<file path="src/rtl/fsm_experiment_seq_if.sv">
// ---------------------------------------------------------------------------
// fsm_experiment_seq_if
//
// Bundles the front-panel inputs, the latched trigger configuration and the
// timing-core outputs of fsm_experiment_seq into one port. clock and
// reset_signal are not part of the bundle; they stay plain ports on the core.
//
// Signals
//   start_signal       arm request, rising edge starts a shot
//   abort_signal       rising edge aborts a running shot
//   fg_signal          FG opto input
//   wire_signal        wire-break input
//   phase_signal       phase reference input
//   detector_ready     detector ready level (low = busy)
//   trig_delay         per-channel delay after the phase edge, channel i = [i*CNT_W +: CNT_W]
//   trig_len           per-channel pulse length, 0 disables the channel
//   detonation_signal  detonation pulse
//   output_trigger     one trigger pulse per channel
//   scenario_state     {4'b0, state code}
//   counter_out        internal cycle counter
//   error_code         0 none, 1 wire timeout, 2 detector timeout, 3 abort
//
// Modports
//   master  the side that drives the front panel and watches the outputs
//   slave   the timing core itself
// ---------------------------------------------------------------------------
interface fsm_experiment_seq_if #(
    parameter int N_TRIG = 4,
    parameter int CNT_W  = 32
);
    logic                    start_signal;
    logic                    abort_signal;
    logic                    fg_signal;
    logic                    wire_signal;
    logic                    phase_signal;
    logic                    detector_ready;
    logic [N_TRIG*CNT_W-1:0] trig_delay;
    logic [N_TRIG*CNT_W-1:0] trig_len;

    logic                    detonation_signal;
    logic [N_TRIG-1:0]       output_trigger;
    logic [7:0]              scenario_state;
    logic [CNT_W-1:0]        counter_out;
    logic [1:0]              error_code;

    modport master (
        output start_signal, abort_signal, fg_signal, wire_signal, phase_signal,
               detector_ready, trig_delay, trig_len,
        input  detonation_signal, output_trigger, scenario_state, counter_out, error_code
    );

    modport slave (
        input  start_signal, abort_signal, fg_signal, wire_signal, phase_signal,
               detector_ready, trig_delay, trig_len,
        output detonation_signal, output_trigger, scenario_state, counter_out, error_code
    );
endinterface

</file>
<file path="src/rtl/fsm_experiment_seq.sv">
// ---------------------------------------------------------------------------
// fsm_experiment_seq
//
// Timing core between the front-panel inputs and the trigger fan-out. One
// shot runs: start edge -> FG opto edge -> fixed FG open delay -> detonation
// pulse -> wire break edge -> phase edge -> N_TRIG independently delayed and
// sized trigger pulses -> detector busy/ready supervision -> finished.
// A rising abort edge during a shot forces ERROR; timeouts are reported on
// error_code.
//
// Ports
//   clock          system clock
//   reset_signal   asynchronous reset, active-high
//   bus            fsm_experiment_seq_if.slave (front-panel inputs, trigger
//                  configuration, detonation/trigger outputs, state, counter,
//                  error code)
//
// Parameters
//   N_TRIG         number of trigger channels (1..8)
//   CNT_W          width of the counter and the per-channel delay/length fields
//   FG_OPEN_DELAY  cycles spent in FG_WAIT_OPEN (>= 1)
//   DETONATE_LEN   detonation_signal high time in cycles (>= 1)
//   DET_TIMEOUT    maximum cycles in DET_WAIT before a forced finish (>= 1)
//   WIRE_TIMEOUT   maximum cycles in WIRE_WAIT, only used with WIRE_TIMEOUT_EN
//
// Build option
//   WIRE_TIMEOUT_EN  when defined, WIRE_WAIT counts and gives up after
//                    WIRE_TIMEOUT cycles with error_code 1. When undefined
//                    WIRE_WAIT waits forever and error_code 1 never occurs.
// ---------------------------------------------------------------------------
module fsm_experiment_seq #(
    parameter int N_TRIG        = 4,
    parameter int CNT_W         = 32,
    parameter int FG_OPEN_DELAY = 400_000,
    parameter int DETONATE_LEN  = 200,
    parameter int DET_TIMEOUT   = 1_400_000,
    parameter int WIRE_TIMEOUT  = 2_000_000
) (
    input  logic                 clock,
    input  logic                 reset_signal,
    fsm_experiment_seq_if.slave  bus
);

    typedef enum logic [3:0] {
        ST_IDLE         = 4'd0,
        ST_FG_WAIT_OPTO = 4'd1,
        ST_FG_WAIT_OPEN = 4'd2,
        ST_DETONATE     = 4'd3,
        ST_WIRE_WAIT    = 4'd4,
        ST_PHASE_WAIT   = 4'd5,
        ST_TRIG_RUN     = 4'd6,
        ST_DET_BUSY     = 4'd7,
        ST_DET_WAIT     = 4'd8,
        ST_FINISHED     = 4'd9,
        ST_ERROR        = 4'd10
    } state_t;

    // Bit positions of the inputs inside the history vectors.
    localparam int IDX_START = 0;
    localparam int IDX_ABORT = 1;
    localparam int IDX_FG    = 2;
    localparam int IDX_WIRE  = 3;
    localparam int IDX_PHASE = 4;
    localparam int IDX_READY = 5;
    localparam int N_IN      = 6;

    state_t                  state;
    state_t                  next_state;
    logic [CNT_W-1:0]        counter;
    logic [CNT_W-1:0]        next_counter;
    logic [1:0]              err;
    logic [1:0]              next_err;
    logic                    latch_cfg;

    logic [N_IN-1:0]         in_now;
    logic [N_IN-1:0]         hist_new;
    logic [N_IN-1:0]         hist_old;

    logic                    start_rise;
    logic                    abort_rise;
    logic                    fg_rise;
    logic                    wire_rise;
    logic                    phase_rise;
    logic                    start_level;
    logic                    abort_level;
    logic                    ready_level;
    logic                    unused_ready_old;

    logic [N_TRIG*CNT_W-1:0] delay_q;
    logic [N_TRIG*CNT_W-1:0] len_q;
    logic [CNT_W:0]          trig_end [N_TRIG];
    logic [CNT_W:0]          max_end;
    logic                    trig_done;
    logic                    abortable;
    logic [N_TRIG-1:0]       trig;

    assign in_now = {bus.detector_ready, bus.phase_signal, bus.wire_signal,
                     bus.fg_signal, bus.abort_signal, bus.start_signal};

    // Two-flop history for every front-panel input. The FSM only ever looks
    // at these registered copies, so an input first seen high at one clock
    // causes its transition on the following clock.
    always_ff @(posedge clock or posedge reset_signal) begin
        if (reset_signal) begin
            hist_new <= '0;
            hist_old <= '0;
        end else begin
            hist_new <= in_now;
            hist_old <= hist_new;
        end
    end

    // An edge is the history pattern old=0, new=1; levels use the newer flop.
    assign start_rise  = hist_new[IDX_START] & ~hist_old[IDX_START];
    assign abort_rise  = hist_new[IDX_ABORT] & ~hist_old[IDX_ABORT];
    assign fg_rise     = hist_new[IDX_FG]    & ~hist_old[IDX_FG];
    assign wire_rise   = hist_new[IDX_WIRE]  & ~hist_old[IDX_WIRE];
    assign phase_rise  = hist_new[IDX_PHASE] & ~hist_old[IDX_PHASE];
    assign start_level = hist_new[IDX_START];
    assign abort_level = hist_new[IDX_ABORT];
    assign ready_level = hist_new[IDX_READY];

    // detector_ready is only ever used as a level.
    assign unused_ready_old = hist_old[IDX_READY];

    // Trigger configuration is captured once at the start edge so that a
    // panel change mid-shot cannot move a pulse that is already scheduled.
    always_ff @(posedge clock or posedge reset_signal) begin
        if (reset_signal) begin
            delay_q <= '0;
            len_q   <= '0;
        end else if (latch_cfg) begin
            delay_q <= bus.trig_delay;
            len_q   <= bus.trig_len;
        end
    end

    // Window end of every channel, one bit wider than the fields so that
    // delay + length cannot wrap. The run stops at the latest end among the
    // channels whose length is non-zero; with none enabled that is 0.
    always_comb begin
        max_end = '0;
        for (int i = 0; i < N_TRIG; i++) begin
            trig_end[i] = {1'b0, delay_q[i*CNT_W +: CNT_W]} + {1'b0, len_q[i*CNT_W +: CNT_W]};
            if ((len_q[i*CNT_W +: CNT_W] != '0) && (trig_end[i] > max_end)) begin
                max_end = trig_end[i];
            end
        end
    end

    // A window ending beyond the counter range is cut off when the counter
    // saturates rather than letting it wrap and re-open early windows.
    assign trig_done = ({1'b0, counter} >= max_end) || (&counter);

    assign abortable = !(state inside {ST_IDLE, ST_FINISHED, ST_ERROR});

    // State, counter and error code registers.
    always_ff @(posedge clock or posedge reset_signal) begin
        if (reset_signal) begin
            state   <= ST_IDLE;
            counter <= '0;
            err     <= 2'd0;
        end else begin
            state   <= next_state;
            counter <= next_counter;
            err     <= next_err;
        end
    end

    // Next-state logic. Every timed state enters with the counter at 0 and
    // leaves when the counter shows the last cycle of its interval, so a
    // state timed for N cycles is held for exactly N clocks. The abort check
    // comes last so that it overrides whatever the state itself decided.
    always_comb begin
        next_state   = state;
        next_counter = counter;
        next_err     = err;
        latch_cfg    = 1'b0;

        case (state)
            ST_IDLE: begin
                next_counter = '0;
                if (start_rise) begin
                    next_state = ST_FG_WAIT_OPTO;
                    next_err   = 2'd0;
                    latch_cfg  = 1'b1;
                end
            end

            ST_FG_WAIT_OPTO: begin
                if (fg_rise) begin
                    next_state   = ST_FG_WAIT_OPEN;
                    next_counter = '0;
                end
            end

            ST_FG_WAIT_OPEN: begin
                if (counter == CNT_W'(FG_OPEN_DELAY - 1)) begin
                    next_state   = ST_DETONATE;
                    next_counter = '0;
                end else begin
                    next_counter = counter + 1'b1;
                end
            end

            ST_DETONATE: begin
                if (counter == CNT_W'(DETONATE_LEN - 1)) begin
                    next_state   = ST_WIRE_WAIT;
                    next_counter = '0;
                end else begin
                    next_counter = counter + 1'b1;
                end
            end

            ST_WIRE_WAIT: begin
                if (wire_rise) begin
                    next_state   = ST_PHASE_WAIT;
                    next_counter = '0;
                end
`ifdef WIRE_TIMEOUT_EN
                else if (counter == CNT_W'(WIRE_TIMEOUT - 1)) begin
                    next_state   = ST_ERROR;
                    next_counter = '0;
                    next_err     = 2'd1;
                end else begin
                    next_counter = counter + 1'b1;
                end
`endif
            end

            ST_PHASE_WAIT: begin
                if (phase_rise) begin
                    next_state   = ST_TRIG_RUN;
                    next_counter = '0;
                end
            end

            ST_TRIG_RUN: begin
                if (trig_done) begin
                    next_state   = ST_DET_BUSY;
                    next_counter = '0;
                end else begin
                    next_counter = counter + 1'b1;
                end
            end

            ST_DET_BUSY: begin
                if (!ready_level) begin
                    next_state   = ST_DET_WAIT;
                    next_counter = '0;
                end
            end

            ST_DET_WAIT: begin
                if (ready_level) begin
                    next_state   = ST_FINISHED;
                    next_counter = '0;
                end else if (counter == CNT_W'(DET_TIMEOUT - 1)) begin
                    next_state   = ST_FINISHED;
                    next_counter = '0;
                    next_err     = 2'd2;
                end else begin
                    next_counter = counter + 1'b1;
                end
            end

            ST_FINISHED: begin
                // Waiting for start to drop prevents a held button re-firing.
                if (!start_level) begin
                    next_state   = ST_IDLE;
                    next_counter = '0;
                end
            end

            ST_ERROR: begin
                next_counter = '0;
                if (!start_level && !abort_level) begin
                    next_state = ST_IDLE;
                end
            end

            default: begin
                next_state   = ST_IDLE;
                next_counter = '0;
            end
        endcase

        if (abortable && abort_rise) begin
            next_state   = ST_ERROR;
            next_counter = '0;
            next_err     = 2'd3;
            latch_cfg    = 1'b0;
        end
    end

    // Trigger pulses are decoded straight from the state and counter, so a
    // reset or an abort silences them in the same cycle the state changes.
    always_comb begin
        trig = '0;
        if (state == ST_TRIG_RUN) begin
            for (int i = 0; i < N_TRIG; i++) begin
                trig[i] = ({1'b0, counter} >= {1'b0, delay_q[i*CNT_W +: CNT_W]}) &&
                          ({1'b0, counter} < trig_end[i]);
            end
        end
    end

`ifndef WIRE_TIMEOUT_EN
    logic unused_wire_timeout;
    assign unused_wire_timeout = (WIRE_TIMEOUT != 0);
`endif

    assign bus.detonation_signal = (state == ST_DETONATE);
    assign bus.output_trigger    = trig;
    assign bus.scenario_state    = {4'b0000, state};
    assign bus.counter_out       = counter;
    assign bus.error_code        = err;

endmodule

</file>
<file path="src/flat_wrapper.sv">
// flat-port wrapper written by rule: the top's interface ports become plain ports
module fsm_experiment_seq_flat 
#(
    parameter int N_TRIG        = 4,
    parameter int CNT_W         = 32,
    parameter int FG_OPEN_DELAY = 400_000,
    parameter int DETONATE_LEN  = 200,
    parameter int DET_TIMEOUT   = 1_400_000,
    parameter int WIRE_TIMEOUT  = 2_000_000
)
  (clock, reset_signal, bus_start_signal, bus_abort_signal, bus_fg_signal, bus_wire_signal, bus_phase_signal, bus_detector_ready, bus_trig_delay, bus_trig_len, bus_detonation_signal, bus_output_trigger, bus_scenario_state, bus_counter_out, bus_error_code);
  fsm_experiment_seq_if #(.N_TRIG(N_TRIG), .CNT_W(CNT_W)) bus_i ();
  input  logic clock;
  input  logic reset_signal;
  input wire logic [$bits(bus_i.start_signal)-1:0] bus_start_signal;
  input wire logic [$bits(bus_i.abort_signal)-1:0] bus_abort_signal;
  input wire logic [$bits(bus_i.fg_signal)-1:0] bus_fg_signal;
  input wire logic [$bits(bus_i.wire_signal)-1:0] bus_wire_signal;
  input wire logic [$bits(bus_i.phase_signal)-1:0] bus_phase_signal;
  input wire logic [$bits(bus_i.detector_ready)-1:0] bus_detector_ready;
  input wire logic [$bits(bus_i.trig_delay)-1:0] bus_trig_delay;
  input wire logic [$bits(bus_i.trig_len)-1:0] bus_trig_len;
  output wire logic [$bits(bus_i.detonation_signal)-1:0] bus_detonation_signal;
  output wire logic [$bits(bus_i.output_trigger)-1:0] bus_output_trigger;
  output wire logic [$bits(bus_i.scenario_state)-1:0] bus_scenario_state;
  output wire logic [$bits(bus_i.counter_out)-1:0] bus_counter_out;
  output wire logic [$bits(bus_i.error_code)-1:0] bus_error_code;
  assign bus_i.start_signal = bus_start_signal;
  assign bus_i.abort_signal = bus_abort_signal;
  assign bus_i.fg_signal = bus_fg_signal;
  assign bus_i.wire_signal = bus_wire_signal;
  assign bus_i.phase_signal = bus_phase_signal;
  assign bus_i.detector_ready = bus_detector_ready;
  assign bus_i.trig_delay = bus_trig_delay;
  assign bus_i.trig_len = bus_trig_len;
  assign bus_detonation_signal = bus_i.detonation_signal;
  assign bus_output_trigger = bus_i.output_trigger;
  assign bus_scenario_state = bus_i.scenario_state;
  assign bus_counter_out = bus_i.counter_out;
  assign bus_error_code = bus_i.error_code;
  fsm_experiment_seq #(.N_TRIG(N_TRIG), .CNT_W(CNT_W), .FG_OPEN_DELAY(FG_OPEN_DELAY), .DETONATE_LEN(DETONATE_LEN), .DET_TIMEOUT(DET_TIMEOUT), .WIRE_TIMEOUT(WIRE_TIMEOUT)) u_core (.clock(clock), .reset_signal(reset_signal), .bus(bus_i));
endmodule
</file>
<file path="config.mk">
export PLATFORM = ihp-sg13g2
export DESIGN_NAME = fsm_experiment_seq_flat
export DESIGN_NICKNAME = d
export VERILOG_FILES = /design/src/rtl/fsm_experiment_seq_if.sv /design/src/rtl/fsm_experiment_seq.sv /design/src/flat_wrapper.sv
export SDC_FILE = /design/constraint.sdc
export NUM_CORES = 1
export LEC_CHECK = 0
export ABC_CLOCK_PERIOD_IN_PS = 5700
export BUFFER_PORTS_ARGS = -buffer_cell sg13g2_buf_2
export CAP_MARGIN = 20
export CORE_MARGIN = 20
export CORE_UTILIZATION = 30
export CTS_CLUSTER_SIZE = 4
export DETAILED_ROUTE_END_ITERATION = 6
export PLACE_DENSITY = 0.44
export SLEW_MARGIN = 0
export SYNTH_ARGS = -nofsm -noshare
export SYNTH_HDL_FRONTEND = slang
export SYNTH_SLANG_ARGS = --single-unit
</file>
<file path="constraint.sdc">
create_clock -name clock -period 5.7 [get_ports clock]
set_input_delay 0.285 -clock clock [delete_from_list [all_inputs] [get_ports clock]]
set_output_delay 0.285 -clock clock [all_outputs]
set_load 0.005 [all_outputs]
</file>
# After elaboration in Yosys (flattened, before gate mapping)

Index checks and enable logic that the tools add are counted.

Divide/modulo/power cells: 0
Magnitude comparators: 13
Shifts and indexed selects: 0
Multipliers: 0
Add/sub/neg operators: 5
Multiplexer cells: 39
Equal/unequal tests: 26
Bitwise logic cells: 10
Reduce and logical (&&, ||, !) cells: 25

Operator list:

| kind                                                           | number |
|---|---|
| 2-to-1 mux 32 bit                                              | 11 |
| one-hot mux 32 bit (9 select lines)                            | 1 |
| adder 32 x 32 -> 33 bit                                        | 4 |
| less-than comparator 32 x 33 -> 1 bit                          | 4 |
| 2-to-1 mux 33 bit                                              | 4 |
| >= comparator 32 bit                                           | 4 |
| nonzero test 32 bit                                            | 4 |
| greater-than comparator 33 bit                                 | 3 |
| 2-to-1 mux 4 bit                                               | 14 |
| one-hot mux 4 bit (11 select lines)                            | 1 |
| >= comparator 32 x 33 -> 1 bit                                 | 1 |
| greater-than comparator 33 x 1 -> 1 bit, second input constant | 1 |
| adder 32 x 1 -> 32 bit, second input constant                  | 1 |
| equality test 32 x 19 -> 1 bit, second input constant          | 1 |
| equality test 32 x 21 -> 1 bit, second input constant          | 1 |
| equality test 32 x 8 -> 1 bit, second input constant           | 1 |
| AND reduction 32 bit                                           | 1 |
| != test 3 x 1 -> 1 bit, second input constant                  | 7 |
| equality test 4 x 3 -> 1 bit, second input constant            | 4 |
| equality test 4 bit, second input constant                     | 3 |
| != test 3 bit, second input constant                           | 4 |
| AND reduction 11 bit                                           | 1 |
| logical AND 1 bit                                              | 10 |
| equality test 4 x 2 -> 1 bit, second input constant            | 2 |
| other kinds (14)                                               | 30 |

Memories: 0
ROM bits: 0
Output and inout port bits: 47
Flip-flop bits (word level): 305
Latch bits: 0
Bits in writable memories: 0

# Logic depth before layout (Yosys ltp)

Gate-level depths: netlist of run 1.

Depth after elaboration: 18
Mapped depth: 58
Gate-level depth less buffers: 37

# Least setup slack after synthesis of run 1

Ideal clock, no wire load.

Path type: flip-flop to flip-flop
Start: register u_core.delay_q[1]
End: register u_core.counter[6] (netlist: u_core.bus.counter_out[6])
Path slack: -0.276 ns
Buffers on the path: 19
Arrival time: 5.838 ns
Cell stages (with the launch flop): 56
Data required time: 5.561 ns
Setup time: 0.139 ns
Path through: dfrbpq_1 buf_16 a22oi_1 buf_2 o21ai_1 buf_4 a221oi_1 buf_4 a21oi_2 a221oi_1 buf_4 buf_8 mux2_1 a21oi_1 xor2_1 nand4_1 nor4_2 nand3_1 (+20 left out) nand4_1 a21o_1 a21oi_2 buf_8 buf_16 buf_8 mux2_1 a221oi_1 o21ai_1 a221oi_1 o21ai_1 a221oi_1 o21ai_1 buf_2 buf_16 inv_1 nor4_2 nor4_1

Longest elaborated chain between the ends: 18

Ends and longest elaborated chain:

| item                                    | line                      | text |
|---|---|---|
| from (decl)                             | fsm_experiment_seq.sv:89  | `logic [N_TRIG*CNT_W-1:0] delay_q;` |
| from (signal assigned)                  | fsm_experiment_seq.sv:133 | `delay_q <= bus.trig_delay;` |
| adder 32 x 32 -> 33 bit *               | fsm_experiment_seq.sv:144 | `trig_end[i] = {1'b0, delay_q[i*CNT_W +: CNT_W]} + {1'b0, len_q[i*CNT_W +: CNT_W]};` |
| greater-than comparator 33 x 1 -> 1 bit | fsm_experiment_seq.sv:145 | `if ((len_q[i*CNT_W +: CNT_W] != '0) && (trig_end[i] > max_end)) begin` |
| logical AND 1 bit                       | fsm_experiment_seq.sv:145 |  |
| 2-to-1 mux 33 bit *                     | fsm_experiment_seq.sv:145 |  |
| greater-than comparator 33 bit          | fsm_experiment_seq.sv:145 |  |
| logical AND 1 bit                       | fsm_experiment_seq.sv:145 |  |
| 2-to-1 mux 33 bit *                     | fsm_experiment_seq.sv:145 |  |
| greater-than comparator 33 bit          | fsm_experiment_seq.sv:145 |  |
| (+2 left out)                           | --                        |  |
| greater-than comparator 33 bit          | fsm_experiment_seq.sv:145 |  |
| logical AND 1 bit                       | fsm_experiment_seq.sv:145 |  |
| 2-to-1 mux 33 bit *                     | fsm_experiment_seq.sv:145 |  |
| >= comparator 32 x 33 -> 1 bit *        | fsm_experiment_seq.sv:153 | `assign trig_done = ({1'b0, counter} >= max_end) \|\| (&counter);` |
| logical OR 1 bit *                      | fsm_experiment_seq.sv:153 |  |
| 2-to-1 mux 32 bit *                     | fsm_experiment_seq.sv:239 | `if (trig_done) begin` |
| one-hot mux 32 bit (9 select lines) *   | fsm_experiment_seq.sv:180 | `case (state)` |
| 2-to-1 mux 32 bit *                     | fsm_experiment_seq.sv:288 | `if (abortable && abort_rise) begin` |
| to (signal assigned)                    | fsm_experiment_seq.sv:165 | `counter <= next_counter;` |
| to (decl)                               | fsm_experiment_seq.sv:69  | `logic [CNT_W-1:0] counter;` |

Mark *: on every way between the ends. The rest lies on a longest branch, timed or not.
A chain may end at the register's enable or synchronous reset.

# Worst setup path in the final report of run 1

Start: register u_core.len_q[10]
End: register u_core.counter[0] (netlist: u_core.bus.counter_out[0])

Longest elaborated chain between the ends: 18
Elaborated cells between the ends (all ways): 19
Those cells by class: add/sub: 1; order compare: 5; mux: 7; reduce/logical: 6

Ends and longest elaborated chain:

| item                                    | line                      | text |
|---|---|---|
| from (decl)                             | fsm_experiment_seq.sv:90  | `logic [N_TRIG*CNT_W-1:0] len_q;` |
| from (signal assigned)                  | fsm_experiment_seq.sv:134 | `len_q <= bus.trig_len;` |
| adder 32 x 32 -> 33 bit                 | fsm_experiment_seq.sv:144 |  |
| greater-than comparator 33 x 1 -> 1 bit | fsm_experiment_seq.sv:145 |  |
| logical AND 1 bit                       | fsm_experiment_seq.sv:145 |  |
| 2-to-1 mux 33 bit *                     | fsm_experiment_seq.sv:145 |  |
| greater-than comparator 33 bit          | fsm_experiment_seq.sv:145 |  |
| logical AND 1 bit                       | fsm_experiment_seq.sv:145 |  |
| 2-to-1 mux 33 bit *                     | fsm_experiment_seq.sv:145 |  |
| greater-than comparator 33 bit          | fsm_experiment_seq.sv:145 |  |
| (+2 left out)                           | --                        |  |
| greater-than comparator 33 bit          | fsm_experiment_seq.sv:145 |  |
| logical AND 1 bit                       | fsm_experiment_seq.sv:145 |  |
| 2-to-1 mux 33 bit *                     | fsm_experiment_seq.sv:145 |  |
| >= comparator 32 x 33 -> 1 bit *        | fsm_experiment_seq.sv:153 |  |
| logical OR 1 bit *                      | fsm_experiment_seq.sv:153 |  |
| 2-to-1 mux 32 bit *                     | fsm_experiment_seq.sv:239 |  |
| one-hot mux 32 bit (9 select lines) *   | fsm_experiment_seq.sv:180 |  |
| 2-to-1 mux 32 bit *                     | fsm_experiment_seq.sv:288 |  |

Marked as above.

==> results of run 1 <==
cell families after synthesis:
family,Yosys count,share of synthesized area
muxes,317,0.0949
and+or+nand+nor,1767,0.257
buffers and inverters,900,0.120
DFF,305,0.246
other,1,0.000119
xor gates and xnor gates,344,0.0821
AOI/OAI and AO/OA,1190,0.200
what timing repair did:
item	4_1_cts	5_1_grt
setup endpoints to repair	37	40
resized for setup	51	80
pin swaps	68	165
endpoints found under the hold margin	79	30
hold buffers	79	30
setup buffers	116	64
worst max-delay path: cells and delay by family (launching register included):
kind / cells / cell delay, ps
compound gates: 15 / 2030
xor+xnor: 1 / 260
buf+inv: 20 / 2080
flops: 1 / 270
mux: 2 / 300
simple gates: 18 / 2080
path summary, 6_finish.rpt:
| path | to | depth (start not counted) |
|---|---|---|
| setup / recovery | u_core.bus.counter_out[0] | 56 |
| hold / removal | u_core.delay_q[31] | 2 |
| setup reg to reg | u_core.bus.counter_out[0] | 56 |
| hold reg to reg | u_core.hist_old[3] | 0 |
| max in group asynchronous | u_core.len_q[116] | 7 |
| min in group asynchronous | u_core.len_q[98] | 3 |
cells in the mapped netlist, types with 25 or more instances:
cell	number	area, µm²
and2_1	103	934
or2_1	110	998
buf_1	525	3810
a221oi_1	125	1810
mux2_1	316	5730
xnor2_1	235	3410
nand3b_1	26	330
nor3_1	158	1430
a22oi_1	149	1620
nand2b_1	66	599
a21oi_1	374	3390
o21ai_1	429	3890
nor4_1	117	1270
or3_1	34	432
inv_1	215	1170
nand3_1	140	1270
dfrbpq_1	305	14900
buf_4	40	581
nor2b_1	33	299
nand4_1	67	729
nand2_1	408	2960
xor2_1	109	1580
and3_1	25	318
a21o_1	106	1350
buf_2	88	798
nor2_1	410	2980
sequential cells by signal, summed over array words and instances, names as in the netlist:
register,flops
u_core.delay_q,128
u_core.hist_new,6
u_core.bus.counter_out,32
u_core.len_q,128
u_core.hist_old,5
u_core.state,4
u_core.bus.error_code,2
through the flow:
stage	hold slack (ps)	cell area, µm²	utilization
finish	123	78900	0.393
detailed placement	198	70600	0.352
floorplan	193	60900	-
CTS	0.248	77600	0.387
global route	0.344	78900	0.393
global placement	197	70600	0.352
per-layer routing:
layer | track usage | vias to the layer above | share of wire | wire, µm
Metal2 | 0.257 | 18000 | 0.53 | 104000
Metal3 | 0.162 | 921 | 0.43 | 84700
Metal4 | 0.00200 | 7 | 0.039 | 7650
Metal1 | - | 20100 | - | -
Metal5 | 0 | - | 0.00037 | 72
final cells by class:
class	instances	area (µm²)
Tie cell	4	29.0
Sequential cell	305	14900
Antenna cell	1	5.44
Clock inverter	2	12.7
Clock buffer	97	4400
Inverter	215	1170
Timing Repair Buffer	2209	19400
Fill cell	13300	122000
Multi-Input combinational cell	3618	38900
==> results.yml, run 1 <==
outcome:
  status: "finished, violations left"
  violations: "max-fanout violations, negative setup slack"
clocking:
  cts_buffers: 94
  clk_latency_ps: 360
  cts_tree: "done"
  cts_buffer_depth: 3
  path_clk_slew_ps: 30
  clockRootBuffer: "buf_16"
  htreeDepth: 4
  cts.sink_count: 305
sta:
  min_period_ps: 7140
  max_freq_mhz: 140
  grt_setup_unrepaired: "true"
  worst_pin_slew_ps: 633
  slew_headroom: 0.748
  finalSetupTns_ps: -50360
  setup_violations: 36
  final_max_slew_viol_count: 0
  fin_ws_ps: -1440
  fanout_violations: 2
  hold_viol_final: 0
  clock_skew_ps: 26.0
  min_period_over_period: 1.25
setup_path:
  worstPathArrival_ps: 7370
  worst_setup_path_start_kind: "register"
  critPathKind: "reg -> reg"
  r2r_start: "u_core.len_q[10]"
  crit_path_end_kind: "register"
  r2r_setup_slack_ps: -1440
  slowest_delay_ps: 320
  crit_fanout: 7
  startpoint: "u_core.len_q[10]"
  required_ps: 5930
  crit_slowest_cell: "a221oi_1"
floorplanning:
  rows: 118
  n_tap_cell: 0
  die_height_um: 490
  dieArea_mm2: 0.240
  core_mm2: 0.201
  fp.dieW_um: 490
  initial_core_util: 0.303
  top_level_ports: 311
global_routing:
  grt_max_degree: 17
  grt_pass1_wl_um: 287000
  grt_antenna_before_repair: 1
  gr-total-overflow: 0
  grtUsageTotal: 0.103
  grt_pass1_vias: 39000
logic_synthesis:
  synth-seq-cells: 305
  postSynthCellCount: 4824
  yosysSeqAreaShare: 0.246
  yosysWarningCount: 1
  synth.cell_area_mm2: 0.0608
  yosysUniqueCellTypes: 39
  avgSynthCellArea_um2: 12.6
  synth_ff_type: "dfrbpq_1"
route:
  drc: 0
  num_vias: 39000
  wl_per_cell_um: 30.5
  finalWirelength_um: 197000
  first_iter_violations: 2076
  drtPass1Iterations: 5
  viasPerCell: 6.05
  ant_nets: 0
hold_path:
  hold_class: "in -> reg"
  hold_path_startpoint: "bus_trig_delay[31]"
cells_and_area:
  layout_commonest_cell: "buf_1"
  final_cells: 6451
  area_growth_pct: 29.7
  drive_gt1_frac: 0.125
  final_cell_mix: "buf_1 (1500), buf_2 (499), o21ai_1 (429)"
  nets: 6711
place:
  port_buffers: 306
  dp_hpwl_um: 165000
  gp_congestion: 0.509
  pre_cts_slack_ps: -1910
  place_inst: 6085
flow_run:
  maxCapViolations: 0
Power of run 1 is left out: the tool's default activity adds up to more than one toggle a clock period on the data nets, which glitch-free logic cannot reach.
==> inputs of run 2 (changes only) <==
Settings changed: SETUP_SLACK_MARGIN from default to 0.15.
==> results.yml, run 2 (same netlist as run 1, synthesis figures left out) <==
outcome:
  status: "finished, violations left"
  violations: "max-fanout violations, negative setup slack"
clocking:
  cts.sink_count: 305
  htreeDepth: 4
  clockRootBuffer: "buf_16"
  cts_buffer_depth: 3
  path_clk_slew_ps: 20
  clk_latency_ps: 360
  cts_buffers: 94
  cts_tree: "done"
sta:
  clock_skew_ps: 26.3
  final_max_slew_viol_count: 0
  slew_headroom: 0.624
  fin_ws_ps: -1380
  min_period_ps: 7080
  max_freq_mhz: 141
  hold_viol_final: 0
  min_period_over_period: 1.24
  worst_pin_slew_ps: 942
  fanout_violations: 2
  grt_setup_unrepaired: "true"
  setup_violations: 37
cells_and_area:
  final_cell_mix: "buf_1 (1513), buf_2 (494), o21ai_1 (429)"
  area_growth_pct: 30.2
  multi_input_area_mm2: 0.0389
  layout_commonest_cell: "buf_1"
  final_cells: 6471
  nets: 6728
  fin_util: 0.395
  regArea_mm2: 0.0150
  n_fill_cell: 13300
  drive_gt1_frac: 0.128
route:
  ant_nets: 0
  num_vias: 39000
  wl_per_cell_um: 30.4
  viasPerCell: 6.02
  drc: 0
  drtPass1Iterations: 5
  first_iter_violations: 2309
  finalWirelength_um: 197000
global_routing:
  grt_max_degree: 17
  grt_pass1_wl_um: 290000
  grt_antenna_before_repair: 2
  gr-total-overflow: 0
  grt_pass1_vias: 39500
  grtUsageTotal: 0.104
floorplanning:
  top_level_ports: 311
  rows: 118
  n_tap_cell: 0
  die_height_um: 490
  initial_core_util: 0.303
  core_mm2: 0.201
  dieArea_mm2: 0.240
  fp.dieW_um: 490
place:
  pre_cts_slack_ps: -1630
  dp_hpwl_um: 166000
  place_inst: 6122
  port_buffers: 306
  gp_congestion: 0.507
hold_path:
  hold_class: "in -> reg"
  min_path_cells: 2
setup_path:
  crit_fanout: 5
  crit_slowest_cell: "a221oi_1"
  worst_setup_path_start_kind: "register"
  critPathMostFrequentCell: "buf_1"
  slowest_delay_ps: 230
  reg2reg_depth: 58
  crit_path_end_kind: "output pin"
  critPathKind: "reg -> out"
  required_ps: 5410
  worstPathArrival_ps: 6790
flow_run:
  maxCapViolations: 0
## run 2: metal layers
metal   wire (µm)  vias to the layer above  GRT usage
Metal5          2                        -          0
Metal4       8220                        2    0.00344
Metal3      85000                      966      0.164
Metal2     104000                    17900      0.257
Metal1          -                    20100          -
## run 2: area by class of cell
class,count,area share
Antenna cell,4,0.000275
Clock buffer,97,0.0556
Clock inverter,2,0.000160
Inverter,215,0.0148
Multi-Input combinational cell,3618,0.492
Sequential cell,305,0.189
Tie cell,4,0.000367
Timing Repair Buffer,2226,0.248
## run 2: timing repair
item	CTS	global route
hold buffers	97	9
setup endpoints to repair	39	40
resized for setup	86	70
pin swaps	84	78
setup buffers	113	27
hold endpoints to repair	97	9
## run 2: per-stage QoR
stage | setup TNS [ps] | cell area, µm² | hold WS [ps]
2_1_floorplan | -7390 | 60900 | 193
3_3_place_gp | -54130 | 71000 | 202
3_5_place_dp | -56190 | 71000 | 202
4_1_cts | -36650 | 78500 | 1.05
5_1_grt | -62790 | 79200 | 0.150
6_report | -44110 | 79200 | 124
## run 2: worst max-delay path: cells and delay by family (launching register included)
family	cells	cell delay, ps
AO/OA/AOI/OAI	16	1770
flip-flops	1	190
AND/OR/NAND/NOR	10	980
buffers and inverters	46	3270
XOR/XNOR	1	130
multiplexers	1	110
## run 2: worst paths after layout
check | startpoint | end | slack [ps]
min in group asynchronous | reset_signal | u_core.len_q[37] | 280
worst max register to register | u_core.len_q[1] | u_core.state[1] | -1240
worst min-delay path | bus_trig_delay[31] | u_core.delay_q[31] | 120
worst max-delay path | u_core.len_q[1] | bus_output_trigger[0] | -1380
worst min register to register | u_core.hist_new[3] | u_core.hist_old[3] | 210
max in group asynchronous | reset_signal | u_core.len_q[85] | 4070
Power of run 2 is left out for the same reason.
==> inputs of run 3 (changes only) <==
--- a/config.mk
+++ b/config.mk
@@ -12,4 +12,6 @@
 export CORE_UTILIZATION = 30
+export CTS_CLUSTER_DIAMETER = 120
 export CTS_CLUSTER_SIZE = 4
 export DETAILED_ROUTE_END_ITERATION = 6
+export HOLD_SLACK_MARGIN = 0.02
 export PLACE_DENSITY = 0.44
==> constraint.sdc (replaced) <==
create_clock -name clock -period 5.7 [get_ports clock]
set_input_delay 0.57 -clock clock [delete_from_list [all_inputs] [get_ports clock]]
set_output_delay 0.57 -clock clock [all_outputs]
set_load 0.005 [all_outputs]
==> results.yml, run 3 (same netlist as run 1, synthesis figures left out) <==
route:
  drtPass1Iterations: 5
  first_iter_violations: 2192
  wl_per_cell_um: 30.4
  drc: 0
  finalWirelength_um: 195000
  ant_nets: 0
  viasPerCell: 6.06
  num_vias: 38900
sta:
  slew_headroom: 0.817
  fin_ws_ps: -1370
  worst_pin_slew_ps: 458
  min_period_ps: 7070
  clock_skew_ps: 49.9
  grt_setup_unrepaired: "true"
  finalSetupTns_ps: -46920
  max_freq_mhz: 141
  hold_viol_final: 0
  final_max_slew_viol_count: 0
  hold_ws_ps: 204
  fanout_violations: 1
  min_period_over_period: 1.24
  setup_violations: 38
setup_path:
  critPathMostFrequentCell: "buf_1"
  crit_path_end_kind: "register"
  r2r_start: "u_core.len_q[33]"
  crit_fanout: 7
  crit_slowest_cell: "or4_1"
  required_ps: 5930
  critPathKind: "reg -> reg"
  reg2reg_depth: 71
  r2r_setup_slack_ps: -1370
  worstPathArrival_ps: 7290
  slowest_delay_ps: 260
  worst_setup_path_start_kind: "register"
  r2r_end: "u_core.state[2]"
hold_path:
  hold_class: "reg -> reg"
  hold_end: "u_core.hist_old[2]"
  hold_path_startpoint: "u_core.hist_new[2]"
  min_path_cells: 0
cells_and_area:
  diodes: 0
  fin_area_mm2: 0.0780
  n_fill_cell: 13500
  drive_gt1_frac: 0.131
  layout_commonest_cell: "buf_1"
  area_growth_pct: 28.3
  nets: 6678
  fin_util: 0.389
  final_cell_mix: "buf_1 (1575), buf_2 (490), o21ai_1 (429)"
floorplanning:
  fp.dieW_um: 490
  dieArea_mm2: 0.240
  rows: 118
  die_height_um: 490
  core_mm2: 0.201
  initial_core_util: 0.303
  n_tap_cell: 0
  top_level_ports: 311
clocking:
  path_clk_slew_ps: 20
  cts.sink_count: 305
  clk_latency_ps: 380
  htreeDepth: 4
  cts_buffers: 96
  cts_buffer_depth: 3
  cts_tree: "done"
  clockRootBuffer: "buf_16"
global_routing:
  grt_max_degree: 17
  gr-total-overflow: 0
  grt_pass1_wl_um: 284000
  grt_pass1_vias: 38800
  grt_antenna_before_repair: 2
  grtUsageTotal: 0.102
outcome:
  violations: "max-fanout violations, negative setup slack"
  status: "finished, violations left"
place:
  gp_congestion: 0.506
  placed_area_mm2: 0.0709
  dp_hpwl_um: 165000
  port_buffers: 306
flow_run:
  maxCapViolations: 0
[run 3: changes by cell type in the layout (fill, tap and decap cells not counted), sizes merged]
| cell | before | now |
|---|---|---|
| buf | 2217 | 2271 |
| antennanp | 4 | 0 |
| inv | 217 | 221 |
| dlygate4sd3 | 106 | 0 |
[run 3: worst max-delay path, delay by kind of cell (launching register included)]
| family | cells | cell delay, ps |
|---|---|---|
| XOR/XNOR | 2 | 260 |
| AND/OR/NAND/NOR | 7 | 1020 |
| AO/OA/AOI/OAI | 20 | 2070 |
| buffers and inverters | 41 | 3220 |
| flip-flops | 1 | 190 |
| multiplexers | 1 | 140 |
[run 3: layout make-up]
class	instances	area (µm²)	area share
repair buffers	2174	18400	0.236
inverters	215	1180	0.0151
tie cells	4	29.0	0.000372
clock buffers	97	4400	0.0564
flip-flops and latches	305	15000	0.192
multi-input cells	3618	39000	0.500
clock inverters	6	41.7	0.000535
[run 3: worst max-delay path by stage]
| stage | startpoint | to | slack [ps] | depth (start not counted) |
|---|---|---|---|---|
| after floorplan | u_core.delay_q[1] | u_core.bus.counter_out[6] | -250 | 54 |
| after global placement | u_core.delay_q[1] | u_core.state[2] | -1400 | 47 |
| after detailed placement | u_core.delay_q[1] | u_core.state[2] | -1600 | 49 |
| after CTS | u_core.delay_q[33] | u_core.bus.counter_out[16] | -1130 | 54 |
| after global routing | u_core.delay_q[33] | u_core.bus.counter_out[3] | -1870 | 57 |
| final | u_core.len_q[33] | u_core.state[2] | -1370 | 71 |
[run 3: timing repair]
action	in CTS	in global routing
pin swaps	128	120
setup buffers	130	63
hold buffers	0	0
setup endpoints to repair	40	40
endpoints found under the hold margin	0	0
resized for setup	113	85
[run 3: per-stage QoR]
stage	setup slack, ps	std cells
3_3_place_gp	-1400	6122
3_5_place_dp	-1600	6123
5_1_grt	-1870	6419
2_1_floorplan	-250	4827
4_1_cts	-1130	6356
6_report	-1370	6419
[run 3: routing by layer]
metal   up-vias  wire, µm  track usage
Metal4        7      7630      0.00206
Metal2    17900    103000        0.253
Metal1    20000         -            -
Metal3      964     84100        0.161
Metal5        -        33            0
Power of run 3 is left out for the same reason.
